`src/rtl/tns_enc_24_seq.sv`:
```
// Serial greedy TNS encoder: one code bit per clock, bit 23 first.
// Define TNS_ENC_RANGE_CHECK_EN to clamp out-of-range words and raise err.
`ifndef BLEN08
`define BLEN08 18
`endif

`ifndef TNS08_A
`define TNS01_C 1
`define TNS01_B 2
`define TNS01_A 3
`define TNS02_C 5
`define TNS02_B 8
`define TNS02_A 13
`define TNS03_C 21
`define TNS03_B 34
`define TNS03_A 55
`define TNS04_C 89
`define TNS04_B 144
`define TNS04_A 233
`define TNS05_C 377
`define TNS05_B 610
`define TNS05_A 987
`define TNS06_C 1597
`define TNS06_B 2584
`define TNS06_A 4181
`define TNS07_C 6765
`define TNS07_B 10946
`define TNS07_A 17711
`define TNS08_C 28657
`define TNS08_B 46368
`define TNS08_A 75025
`endif

module tns_enc_24_seq (
    input  logic               clk,
    input  logic               rst_n,
    input  logic [`BLEN08-1:0] din,
    input  logic               din_valid,
    output logic               din_ready,
    output logic [23:0]        codeout,
    output logic               dout_valid,
    input  logic               dout_ready,
    output logic               err
);

    typedef enum logic [1:0] {
        IDLE,
        ENC,
        DONE
    } state_t;

    state_t             state;
    logic [`BLEN08-1:0] r;
    logic [`BLEN08-1:0] w;
    logic [`BLEN08-1:0] r_ld;
    logic [4:0]         idx;
    logic [23:0]        code;
    logic [23:0]        code_nxt;
    logic               accept;
    logic               take;

    assign din_ready = (state == IDLE);
    assign accept    = din_valid & din_ready;
    assign take      = (r >= w);

    always_comb begin
        w = '0;
        case (idx)
            5'd23:   w = `BLEN08'(`TNS08_A);
            5'd22:   w = `BLEN08'(`TNS08_B);
            5'd21:   w = `BLEN08'(`TNS08_C);
            5'd20:   w = `BLEN08'(`TNS07_A);
            5'd19:   w = `BLEN08'(`TNS07_B);
            5'd18:   w = `BLEN08'(`TNS07_C);
            5'd17:   w = `BLEN08'(`TNS06_A);
            5'd16:   w = `BLEN08'(`TNS06_B);
            5'd15:   w = `BLEN08'(`TNS06_C);
            5'd14:   w = `BLEN08'(`TNS05_A);
            5'd13:   w = `BLEN08'(`TNS05_B);
            5'd12:   w = `BLEN08'(`TNS05_C);
            5'd11:   w = `BLEN08'(`TNS04_A);
            5'd10:   w = `BLEN08'(`TNS04_B);
            5'd9:    w = `BLEN08'(`TNS04_C);
            5'd8:    w = `BLEN08'(`TNS03_A);
            5'd7:    w = `BLEN08'(`TNS03_B);
            5'd6:    w = `BLEN08'(`TNS03_C);
            5'd5:    w = `BLEN08'(`TNS02_A);
            5'd4:    w = `BLEN08'(`TNS02_B);
            5'd3:    w = `BLEN08'(`TNS02_C);
            5'd2:    w = `BLEN08'(`TNS01_A);
            5'd1:    w = `BLEN08'(`TNS01_B);
            5'd0:    w = `BLEN08'(`TNS01_C);
            default: w = '0;
        endcase
    end

    always_comb begin
        code_nxt      = code;
        code_nxt[idx] = take;
    end

`ifdef TNS_ENC_RANGE_CHECK_EN
    localparam logic [`BLEN08-1:0] TNS_MAX = `BLEN08'(
        `TNS08_A + `TNS08_B + `TNS08_C + `TNS07_A + `TNS07_B + `TNS07_C +
        `TNS06_A + `TNS06_B + `TNS06_C + `TNS05_A + `TNS05_B + `TNS05_C +
        `TNS04_A + `TNS04_B + `TNS04_C + `TNS03_A + `TNS03_B + `TNS03_C +
        `TNS02_A + `TNS02_B + `TNS02_C + `TNS01_A + `TNS01_B + `TNS01_C);

    logic over;
    logic err_q;

    // Clamping to the full weight sum makes greedy emit all ones.
    assign over = (din > TNS_MAX);
    assign r_ld = over ? TNS_MAX : din;
    assign err  = err_q;

    always_ff @(posedge clk or negedge rst_n) begin
        if (!rst_n) begin
            err_q <= 1'b0;
        end else if (accept) begin
            err_q <= over;
        end
    end
`else
    assign r_ld = din;
    assign err  = 1'b0;
`endif

    always_ff @(posedge clk or negedge rst_n) begin
        if (!rst_n) begin
            state      <= IDLE;
            r          <= '0;
            idx        <= '0;
            code       <= '0;
            codeout    <= '0;
            dout_valid <= 1'b0;
        end else begin
            unique case (state)
                IDLE: begin
                    if (accept) begin
                        r     <= r_ld;
                        code  <= '0;
                        idx   <= 5'd23;
                        state <= ENC;
                    end
                end
                ENC: begin
                    code <= code_nxt;
                    if (take) begin
                        r <= r - w;
                    end
                    // Output only ever shows a finished codeword.
                    if (idx == 5'd0) begin
                        codeout    <= code_nxt;
                        dout_valid <= 1'b1;
                        state      <= DONE;
                    end else begin
                        idx <= idx - 5'd1;
                    end
                end
                DONE: begin
                    if (dout_ready) begin
                        dout_valid <= 1'b0;
                        state      <= IDLE;
                    end
                end
                default: begin
                    state <= IDLE;
                end
            endcase
        end
    end

endmodule

```
`config.mk`:
```
export PLATFORM = ihp-sg13g2
export DESIGN_NAME = tns_enc_24_seq
export DESIGN_NICKNAME = d
export VERILOG_FILES = /design/src/rtl/tns_enc_24_seq.sv
export SDC_FILE = /design/constraint.sdc
export NUM_CORES = 1
export LEC_CHECK = 0
export BUFFER_PORTS_ARGS = -buffer_cell sg13g2_buf_2
export CAP_MARGIN = 20
export CELL_PAD_IN_SITES_DETAIL_PLACEMENT = 0
export CELL_PAD_IN_SITES_GLOBAL_PLACEMENT = 1
export CORE_UTILIZATION = 43
export CTS_CLUSTER_DIAMETER = 200
export DETAILED_ROUTE_END_ITERATION = 7
export GPL_ROUTABILITY_DRIVEN = 0
export HOLD_SLACK_MARGIN = 0.15
export PLACE_DENSITY_LB_ADDON = 0.1
export RECOVER_POWER = 100
export SLEW_MARGIN = 20
export SYNTH_ARGS = -nofsm -noshare
export SYNTH_HDL_FRONTEND = slang
export SYNTH_SLANG_ARGS = --single-unit
export TNS_END_PERCENT = 20
```
`constraint.sdc`:
```
create_clock -name clk -period 2.1 [get_ports clk]
set_input_delay 0.315 -clock clk [delete_from_list [all_inputs] [get_ports clk]]
set_output_delay 0.315 -clock clk [all_outputs]
set_load 0.02 [all_outputs]
```
# Word-level counts from Yosys, hierarchy flattened

Memories as Yosys holds them, arrays and structs flattened.
Index checks and enable logic that the tools add are counted.

Div/mod/pow operators: 0
$add $sub $neg: 2
Muxes and demuxes: 18
Bitwise gates (word level): 1
Eq/ne operators: 7
$lt $le $gt $ge: 3
Reduce and logical (&&, ||, !) cells: 11
Multipliers: 0
Shift operators: 0

Operators by type and width:

| kind                | count |
|---|---|
| $pmux 24 s2         | 1 |
| $mux 18             | 2 |
| $pmux 18 s2         | 1 |
| $bwmux 24           | 1 |
| $mux 24             | 1 |
| $ge 18x18->1        | 1 |
| $sub 18x18->18      | 1 |
| $reduce_and 3->1    | 4 |
| $mux 5              | 2 |
| $pmux 5 s2          | 1 |
| $ne 2x2->1 const B  | 4 |
| $lt 5x6->1 const B  | 1 |
| $mux 2              | 3 |
| $pmux 2 s3          | 1 |
| $demux 1 s5         | 1 |
| $ge 5x1->1 const B  | 1 |
| $logic_not 5->1     | 1 |
| $sub 5x1->5 const B | 1 |
| $reduce_and 2->1    | 2 |
| $reduce_bool 2->1   | 2 |
| $mux 1              | 3 |
| $eq 2x1->1 const B  | 1 |
| $eq 2x2->1 const B  | 1 |
| $logic_not 2->1     | 1 |
| 4 further kinds     | 4 |

Register bits after elaboration: 74
Logic and storage cells: 49
RAM bits: 0
Output and inout bits: 27
Memory bits (read-only): 544
Input bits: 22
Bits in latches: 0
Memories: 1

Memories:

| memory          | words | width | rd ports | clocked after memory_dff | write ports | RTL line | RTL |
|---|---|---|---|---|---|---|---|
| (no name shown) | 32    | 17    | 1        | 0                        | 0           | 68       | `case (idx)` |

# Depth between registers and ports, before layout

Gate-level depths: netlist of the first run.

Word-level depth: 6
Depth in mapped cells: 19
Gate-level depth less buffers: 12

# Worst setup path before layout of the first run

No wires, ideal clock.

Path kind: reg-to-reg
Start: register idx[2]
End: register r[15]
Stages on the path, launching flop included: 17
Data required time: 1961 ps
Path slack: -110 ps
Arrival time: 2071 ps
Buffers on the path: 5
Clock period less this slack: 2210 ps
Library setup time: 139 ps
Path through: dfrbpq_1 buf_16 nor2b_2 nor2_1 a221oi_1 a21oi_1 nor4_2 o21ai_1 buf_4 o21ai_1 and4_1 buf_8 o21ai_1 and2_1 buf_4 buf_16 a221oi_1

Word-level cells in the longest chain between the ends: 4
Elaborated cells on any way between the ends: 7
Classes of those cells: 1 x add/sub; 1 x order compare; 1 x eq/ne; 2 x mux; 1 x reduce/logical; 1 x memory

RTL lines:

| what                                                   | RTL line | RTL |
|---|---|---|
| start, declared                                        | 56       | `logic [4:0] idx;` |
| start signal, assigned                                 | 158      | `idx <= idx - 5'd1;` |
| $mem_v2 32x17 *                                        | --       |  |
| $sub 18x18->18 / $ge 18x18->1 (equally long branches)  | 150, 64  |  |
| $mux 18 / $ne 2x2->1 (equally long branches)           | --       |  |
| $pmux 18 s2 / $reduce_and 3->1 (equally long branches) | --       |  |
| end signal, assigned                                   | 141      | `r <= r_ld;` |
| end signal, assigned                                   | 150      | `r <= r - w;` |
| end, declared                                          | 53       | `` logic [`BLEN08-1:0] r; `` |

Every way passes the cells marked *; elsewhere a longest branch is shown, timed or not. The select of a mux whose other input is x is not followed.
A chain may end at the register's enable or synchronous reset.

# Worst setup path in the final report of the first run

Start: register idx[1]
End: register r[16]

The elaborated chain is that of the path after synthesis.

==> flow_summary.json, run 1 <==
{
  "status": "finished with violations",
  "violations": "fanout limit, setup timing",
  "numCtsBuffers": 17,
  "antenna_found_initial": 0,
  "clock_path_buffers": 2,
  "dr.pass1.iters": 5,
  "first_global_vias": 5766,
  "path_max_fanout": 6,
  "use_metal4": 0.0001332,
  "hp-class": "input pin to flip-flop",
  "fanout_violations": 1,
  "nets": 959,
  "vias": 5870,
  "rsz0062_at_grt": "true",
  "fillers": 1247,
  "io_buffers": 47,
  "hold_start": "din[5]",
  "final_cell_count_no_fill": 950,
  "root_buffer": "buf_8",
  "crit_path_end": "r[16]",
  "r2r_slack_ps": -300,
  "drive_gt1_frac": 0.1200,
  "synth-seq-cells": 73,
  "required_ps": 2270,
  "busiest_layer": "Metal2",
  "clkSinkCount": 73,
  "cts_tree": "built",
  "rr_startpoint": "idx[1]",
  "grt_util_metal2": 0.2256,
  "finClkSkew_ps": 6.454,
  "worstPathArrival_ps": 2560,
  "multiInputGateArea_sq_um": 5104,
  "maxSlewHeadroom": 0.8499,
  "fmax_mhz": 417.4,
  "path_class": "flip-flop to flip-flop",
  "ys_types": 35,
  "grt_usage": 0.09257,
  "clock_latency_ps": 300,
  "critPathCaptureType": "flip-flop",
  "rr_worst_depth": 15,
  "yosys_warnings": 1,
  "place_hpwl_um": 17990,
  "tightest_slew_ps": 376.3,
  "syn-num-nets": 714,
  "cp-start-kind": "flip-flop",
  "wire_per_inst_um": 24.42,
  "dp_worst_setup_slack_ps": -274.9,
  "grt_max_degree": 17,
  "path_clk_slew_ps": 30,
  "core_area_sq_um": 21240,
  "rows": 38,
  "maxCapViolations": 0,
  "synth_cells": 692,
  "tapCellCount": 0,
  "avgViaCountPerCell": 6.179,
  "initial_core_util": 0.4468,
  "die_y_um": 183.5,
  "drv_slew": 0,
  "n_antenna_cell": 0,
  "dr.first_iter.drc_count": 295,
  "postRouteWirelength_um": 23200,
  "dp_cells": 882,
  "setup_viol": 52,
  "ioPinCount": 49,
  "hold_viol": 0,
  "fp.dieW_um": 183.5,
  "htree_levels": 4,
  "dieArea_sq_um": 33690,
  "synth.avg_cell_area_sq_um": 13.71,
  "route.antenna.remaining_nets": 0,
  "r2r-end": "r[16]",
  "ys_seq_area_frac": 0.3770,
  "syn_to_final_growth_pct": 29.24,
  "overflow": 0,
  "metal3_usage": 0.1521,
  "grt_pass1_wl_um": 36030,
  "timing.final.ws_setup_ps": -295.9,
  "timing.final.crit_share": 1.141,
  "route.detailed.drc": 0,
  "synth_ff_type": "dfrbpq_1",
  "period_needed_ps": 2396,
  "netlist_area_sq_um": 9487,
  "seq_area_sq_um": 3585,
  "crit_start": "idx[1]"
}
layout by cell type (no fill, tap or decap), types with 12 or more instances in the layout:
master,n
mux2_1,19
nand2b_1,16
a21oi_1,44
nor2b_1,17
buf_8,15
o21ai_1,121
a21o_1,12
a22oi_1,41
inv_1,49
and2_1,15
a221oi_1,12
buf_16,18
dfrbpq_1,68
nand3_1,31
nand2_1,52
buf_2,44
nor2_1,61
buf_1,227
how the worst min path moves through the flow:
stage,to,slack (ps),depth (start not counted)
2_1_floorplan,code[12],260,2
3_3_place_gp,codeout[2],270,2
3_5_place_dp,codeout[7],280,2
4_1_cts,codeout[23],200,1
5_1_grt,r[5],240,3
6_report,r[5],250,3
layout make-up:
| cell class | instances | area share |
|---|---|---|
| Multi-Input combinational cell | 517 | 0.4162 |
| Timing Repair Buffer | 284 | 0.2026 |
| Inverter | 43 | 0.01924 |
| Clock inverter | 7 | 0.003107 |
| Tie cell | 1 | 0.0005919 |
| Clock buffer | 25 | 0.06585 |
| Sequential cell | 73 | 0.2924 |
repair_timing:
| action | CTS | global route |
|---|---|---|
| endpoints found under the hold margin | 1 | 0 |
| setup buffers | 25 | 12 |
| pin swaps | 32 | 34 |
| gates resized for setup | 24 | 20 |
| hold buffers | 1 | 0 |
| setup endpoints to repair | 52 | 52 |
| cloned | 0 | 0 |
cell usage after synthesis (5+ instances only):
| library cell | instances | area, sq um |
|---|---|---|
| o21ai_1 | 121 | 1098 |
| dfrbpq_1 | 73 | 3576 |
| nor2_1 | 63 | 457.2 |
| a21oi_1 | 55 | 499.0 |
| nand2_1 | 54 | 391.9 |
| inv_1 | 42 | 228.6 |
| a22oi_1 | 41 | 444.8 |
| buf_1 | 36 | 261.3 |
| nand3_1 | 31 | 281.2 |
| mux2_1 | 19 | 344.7 |
| nor2b_1 | 19 | 172.4 |
| and2_1 | 16 | 145.2 |
| nand2b_1 | 16 | 145.2 |
| a21o_1 | 12 | 152.4 |
| a221oi_1 | 12 | 174.2 |
| nor3_1 | 11 | 99.79 |
| buf_2 | 9 | 81.65 |
| xor2_1 | 9 | 130.6 |
| buf_8 | 6 | 141.5 |
| nand4_1 | 6 | 65.32 |
| or2_1 | 6 | 54.43 |
| xnor2_1 | 6 | 87.09 |
| buf_4 | 5 | 72.58 |
| nand3b_1 | 5 | 63.50 |
metrics by stage:
step	TNS, ps	util	hold slack, ps	area (sq um)
floorplan	-10.05	-	262.3	9535
detailed placement	-10880	0.5147	278.1	10930
finish	-10320	0.5774	246.2	12260
global route	-18280	0.5774	243.5	12260
global placement	-5631	0.5147	274.0	10930
CTS	-5256	0.5707	203.1	12120
registers in the layout (all words and copies together), names as in the netlist:
signal	cells
codeout	24
code	23
r	18
idx	5
state	2
dout_valid	1
metal layers:
metal / wire length (um) / vias up
Metal5: 49 / -
Metal4: 886 / 4
Metal3: 10380 / 181
Metal2: 11890 / 2710
Metal1: - / 2975
cell families after synthesis:
kind of cell | Yosys count | share of synthesized area
xor+xnor | 15 | 0.02295
mux | 19 | 0.03634
flops | 73 | 0.3770
compound gates | 241 | 0.2496
other cells | 1 | 0.0007651
buf+inv | 101 | 0.09315
simple gates | 242 | 0.2202
worst max-delay path: stages (launching register included):
cell and delay, ps:
dfrbpq_2 210, nor2b_2 170, nor2_1 60, a221oi_1 270, buf_1 140, a221oi_1 90
nor4_2 170, o21ai_1 160, buf_1 110, o21ai_1 120, buf_2 110, nand3_1 70
o21ai_1 200, xor2_1 180, a21o_1 130, a22oi_1 70
Power of run 1 is left out: the tool's default activity adds up to more than one toggle a clock period on the data nets, which glitch-free logic cannot reach.
==> inputs of run 2 (changes only) <==
--- a/config.mk
+++ b/config.mk
@@ -9,6 +9,7 @@
 export CAP_MARGIN = 20
 export CELL_PAD_IN_SITES_DETAIL_PLACEMENT = 0
 export CELL_PAD_IN_SITES_GLOBAL_PLACEMENT = 1
+export CORE_ASPECT_RATIO = 1.1
 export CORE_UTILIZATION = 43
 export CTS_CLUSTER_DIAMETER = 200
 export DETAILED_ROUTE_END_ITERATION = 7
==> run 2 against run 1 <==
Compared with the run above:
- the flow still finishes with violations (fanout limit, setup timing)
- maximum frequency increased by 4.4%
- worst setup slack improved by 100 ps
- critical path depth increased by 2
- critical path type unchanged
==> flow_summary.json, run 2 (synthesis gave the netlist of run 1 again) <==
{
  "status": "finished with violations",
  "violations": "fanout limit, setup timing",
  "grt_max_degree": 17,
  "timing.final.crit_share": 1.093,
  "hold_viol": 0,
  "initial_core_util": 0.4446,
  "htree_levels": 4,
  "route.detailed.drc": 0,
  "cts_tree": "built",
  "timing.final.ws_setup_ps": -195.2,
  "hp-class": "input pin to flip-flop",
  "critPathCaptureType": "flip-flop",
  "antenna_found_initial": 0,
  "grt_usage": 0.09186,
  "layout_commonest_cell": "buf_1",
  "io_buffers": 47,
  "stdcell_area_sq_um": 12230,
  "fanout_violations": 1,
  "path_clk_slew_ps": 30,
  "top_regs": "codeout (24), code (23), r (18)",
  "rsz0062_at_grt": "true",
  "regMostFlops": "codeout",
  "dr.pass1.iters": 7,
  "wire_per_inst_um": 23.92,
  "seq_area_sq_um": 3585,
  "final_cell_mix": "buf_1 (216), o21ai_1 (121), dfrbpq_1 (68), nor2_1 (60), nand2_1 (52)",
  "worstPathArrival_ps": 2460,
  "fillers": 1264,
  "numCtsBuffers": 17,
  "drv_slew": 0,
  "dr.first_iter.drc_count": 315,
  "overflow": 0,
  "largest_reg_flops": 24,
  "grt_pass1_wl_um": 36060,
  "fp.dieW_um": 176.6,
  "maxCapViolations": 0,
  "clkSinkCount": 73,
  "place_hpwl_um": 17800,
  "root_buffer": "buf_8",
  "syn_to_final_growth_pct": 28.90,
  "ioPinCount": 49,
  "setup_viol": 50,
  "place_area_sq_um": 10970,
  "nets": 950,
  "clock_path_buffers": 2,
  "die_y_um": 190.8,
  "rows": 40,
  "maxSlewHeadroom": 0.8471,
  "path_max_fanout": 6,
  "drive_gt1_frac": 0.1275,
  "cp-start-kind": "flip-flop",
  "avgViaCountPerCell": 6.056,
  "tightest_slew_ps": 383.5,
  "n_antenna_cell": 0,
  "route.antenna.remaining_nets": 0,
  "postRouteWirelength_um": 22510,
  "period_needed_ps": 2295,
  "clock_latency_ps": 300,
  "first_global_vias": 5674,
  "dieArea_sq_um": 33700,
  "tapCellCount": 0,
  "required_ps": 2270,
  "multiInputGateArea_sq_um": 5124,
  "fmax_mhz": 435.7,
  "finClkSkew_ps": 20.46,
  "vias": 5699,
  "core_area_sq_um": 21340,
  "path_class": "flip-flop to flip-flop"
}
run 2: cell type report:
type,instances,share of cell area
clock buffer,25,0.06602
clock inverter,7,0.003116
inverter,43,0.01929
multi-input combinational,517,0.4190
sequential,73,0.2932
tie,1,0.0005935
timing repair buffer,275,0.1988
run 2: critical path, stage by stage (launching register included):
cell,delay [ps]
dfrbpq_2,200
buf_8,90
nand2b_1,90
buf_1,70
mux2_1,110
a221oi_1,160
buf_2,130
nor3_2,50
nor4_2,160
o21ai_1,150
buf_2,130
buf_1,80
and2_1,70
a21o_1,120
o21ai_1,190
xor2_1,180
a21o_1,130
a22oi_1,50
run 2: routing by layer:
metal	vias to the layer above	GRT usage	share of wire	routed length (um)
Metal4	0	0.002272	0.046	1043
Metal5	-	0	0	0
Metal2	2567	0.2369	0.53	11840
Metal1	2971	-	-	-
Metal3	161	0.1390	0.43	9624
run 2: final timing paths:
check                                   to  slack, ps        from  cells past startpoint
worst max-delay path                 r[16]       -200      idx[0]                     17
worst min-delay path                 r[10]        240     din[10]                      3
worst max register to register       r[16]       -200      idx[0]                     17
worst min register to register  codeout[1]        280  codeout[1]                      2
max in group asynchronous         code[12]       1210       rst_n                      3
min in group asynchronous         state[1]        500       rst_n                      2
run 2: through the flow:
step	setup slack, ps	hold WS, ps	std cells	utilization	TNS, ps
after detailed placement	-320.0	276.0	881	0.5140	-11190
after CTS	-201.6	219.3	929	0.5671	-6256
final	-195.2	238.8	941	0.5731	-5378
after global placement	-256.9	271.3	881	0.5140	-8843
after floorplan	-10.05	262.3	692	-	-10.05
after global routing	-411.7	216.8	941	0.5731	-15380
run 2: repair_timing:
action | in CTS | in global routing
hold buffers | 1 | 0
endpoints found under the hold margin | 1 | 0
gates resized for setup | 32 | 18
gates cloned | 0 | 0
endpoints found under the setup margin | 52 | 52
setup buffers | 15 | 12
pin swaps | 34 | 25
Power of run 2 is left out for the same reason.
==> inputs of run 3 (changes only) <==
--- a/config.mk
+++ b/config.mk
@@ -10,12 +10,12 @@
 export CELL_PAD_IN_SITES_DETAIL_PLACEMENT = 0
 export CELL_PAD_IN_SITES_GLOBAL_PLACEMENT = 1
 export CORE_ASPECT_RATIO = 1.1
-export CORE_UTILIZATION = 43
+export CORE_UTILIZATION = 47
 export CTS_CLUSTER_DIAMETER = 200
 export DETAILED_ROUTE_END_ITERATION = 7
 export GPL_ROUTABILITY_DRIVEN = 0
 export HOLD_SLACK_MARGIN = 0.15
-export PLACE_DENSITY_LB_ADDON = 0.1
+export PLACE_DENSITY = 0.8
 export RECOVER_POWER = 100
 export SLEW_MARGIN = 20
 export SYNTH_ARGS = -nofsm -noshare
==> constraint.sdc (replaced) <==
create_clock -name clk -period 2.5 [get_ports clk]
set_input_delay 0.375 -clock clk [delete_from_list [all_inputs] [get_ports clk]]
set_output_delay 0.375 -clock clk [all_outputs]
set_load 0.02 [all_outputs]
==> run 3 against run 2 <==
Compared with the run above:
- the flow finishes with violations (fanout limit)
- final cell count shrank 12%
- clock-buffer cell count shrank 8
- worst hold slack lost 23 ps
- die area shrank 6.9%
==> flow_summary.json, run 3 (synthesis gave the netlist of run 1 again) <==
{
  "largest_reg_flops": 24,
  "root_buffer": "buf_8",
  "numCtsBuffers": 17,
  "maxCapViolations": 0,
  "hp-class": "input pin to flip-flop",
  "hold-path-cell-count": 2,
  "route.detailed.drc": 0,
  "vias": 5360,
  "grt_pass1_wl_um": 32750,
  "top_regs": "codeout (24), code (23), r (18)",
  "htree_levels": 4,
  "worstPathArrival_ps": 2540,
  "required_ps": 2670,
  "die_y_um": 184.0,
  "maxSlewHeadroom": 0.8628,
  "io_buffers": 47,
  "clock_latency_ps": 310,
  "avgViaCountPerCell": 6.505,
  "syn_to_final_growth_pct": 16.64,
  "n_antenna_cell": 0,
  "status": "finished with violations",
  "cpMaxStageDelayCell": "nand2_1",
  "rr_startpoint": "idx[4]",
  "multiInputGateArea_sq_um": 5060,
  "setup_viol": 0,
  "fillers": 1152,
  "hold_viol": 0,
  "initial_core_util": 0.4771,
  "final_cell_mix": "o21ai_1 (121), buf_1 (121), dfrbpq_1 (69), nor2_1 (62), a21oi_1 (54)",
  "path_class": "flip-flop to flip-flop",
  "regMostFlops": "codeout",
  "path_max_fanout": 7,
  "crit_cells": 14,
  "dr.first_iter.drc_count": 467,
  "ioPinCount": 49,
  "cts_hold_buf": 0,
  "clock_path_buffers": 2,
  "timing.final.crit_share": 0.9471,
  "clkSinkCount": 73,
  "critPathCaptureType": "flip-flop",
  "hold_start": "dout_ready",
  "crit_start": "idx[4]",
  "dieArea_sq_um": 31370,
  "nets": 841,
  "core_area_sq_um": 19880,
  "wire_per_inst_um": 25.14,
  "dr.pass1.iters": 5,
  "crit_chain": "buf_2 -> nand2b_1 -> buf_2 -> o21ai_1 -> nand2_1 -> nand3_1 -> a21oi_1 -> or4_1 -> a21oi_1 -> o21ai_1 -> a21o_1 -> nand4_1 -> nand4_1 -> a221oi_1",
  "stdcell_area_sq_um": 11070,
  "max_stage_delay_ps": 240,
  "grt_usage": 0.09079,
  "overflow": 0,
  "finClkSkew_ps": 23.86,
  "grt_max_degree": 17,
  "drv_slew": 0,
  "place_hpwl_um": 16290,
  "seq_area_sq_um": 3583,
  "crit_buf_inv": 2,
  "cts_tree": "built",
  "violations": "fanout limit",
  "place_area_sq_um": 10170,
  "fp.dieW_um": 170.5,
  "fmax_mhz": 422.4,
  "period_needed_ps": 2368,
  "cp-start-kind": "flip-flop",
  "postRouteWirelength_um": 20710,
  "path_clk_slew_ps": 30,
  "first_global_vias": 5179,
  "fanout_violations": 1,
  "rows": 39,
  "rr_worst_depth": 14,
  "crit_family": "compound AO/OA/AOI/OAI gates",
  "antenna_found_initial": 0,
  "tightest_slew_ps": 344.0,
  "route.antenna.remaining_nets": 0,
  "drive_gt1_frac": 0.1056,
  "tapCellCount": 0
}
[run 3: changes by cell type in the layout (fill, tap and decap cells not counted), sizes merged]
cell and delta:
dlygate4sd3 -1, buf -116
[run 3: cell type report]
| class | count | area share |
|---|---|---|
| repair buffers | 166 | 0.1258 |
| clock inverters | 7 | 0.003443 |
| tie cells | 1 | 0.0006558 |
| flip-flops and latches | 73 | 0.3238 |
| multi-input cells | 517 | 0.4573 |
| inverters | 43 | 0.02132 |
| clock buffers | 17 | 0.06772 |
[run 3: routing by layer]
| layer | track usage | wire length, um | up-vias |
|---|---|---|---|
| Metal5 | 0 | 0 | - |
| Metal3 | 0.1350 | 8694 | 172 |
| Metal4 | 0 | 997 | 0 |
| Metal1 | - | - | 2728 |
| Metal2 | 0.2392 | 11020 | 2460 |
[run 3: worst paths after layout]
kind                          endpoint  slack (ps)
min in group asynchronous        r[16]         460
setup / recovery                 r[15]         130
setup reg to reg                 r[15]         130
max in group asynchronous  codeout[12]        1400
hold reg to reg             codeout[5]         280
hold / removal              dout_valid         220
[run 3: stage by stage]
step | hold slack, ps | setup slack [ps] | cells | utilization | TNS, ps
floorplan | 262.3 | 289.9 | 692 | - | 0
global placement | 271.7 | -49.18 | 790 | 0.5113 | -253.7
detailed placement | 275.8 | -39.91 | 790 | 0.5113 | -99.37
CTS | 200.9 | 19.83 | 814 | 0.5512 | 0
global route | 169.9 | -20.66 | 824 | 0.5565 | -57.08
finish | 215.6 | 132.3 | 824 | 0.5565 | 0
[run 3: what timing repair did]
action / 4_1_cts / 5_1_grt
gates resized for setup: 2 / 21
endpoints found under the setup margin: 12 / 46
setup buffers: 0 / 11
pin swaps: 0 / 17
Power of run 3 is left out for the same reason.
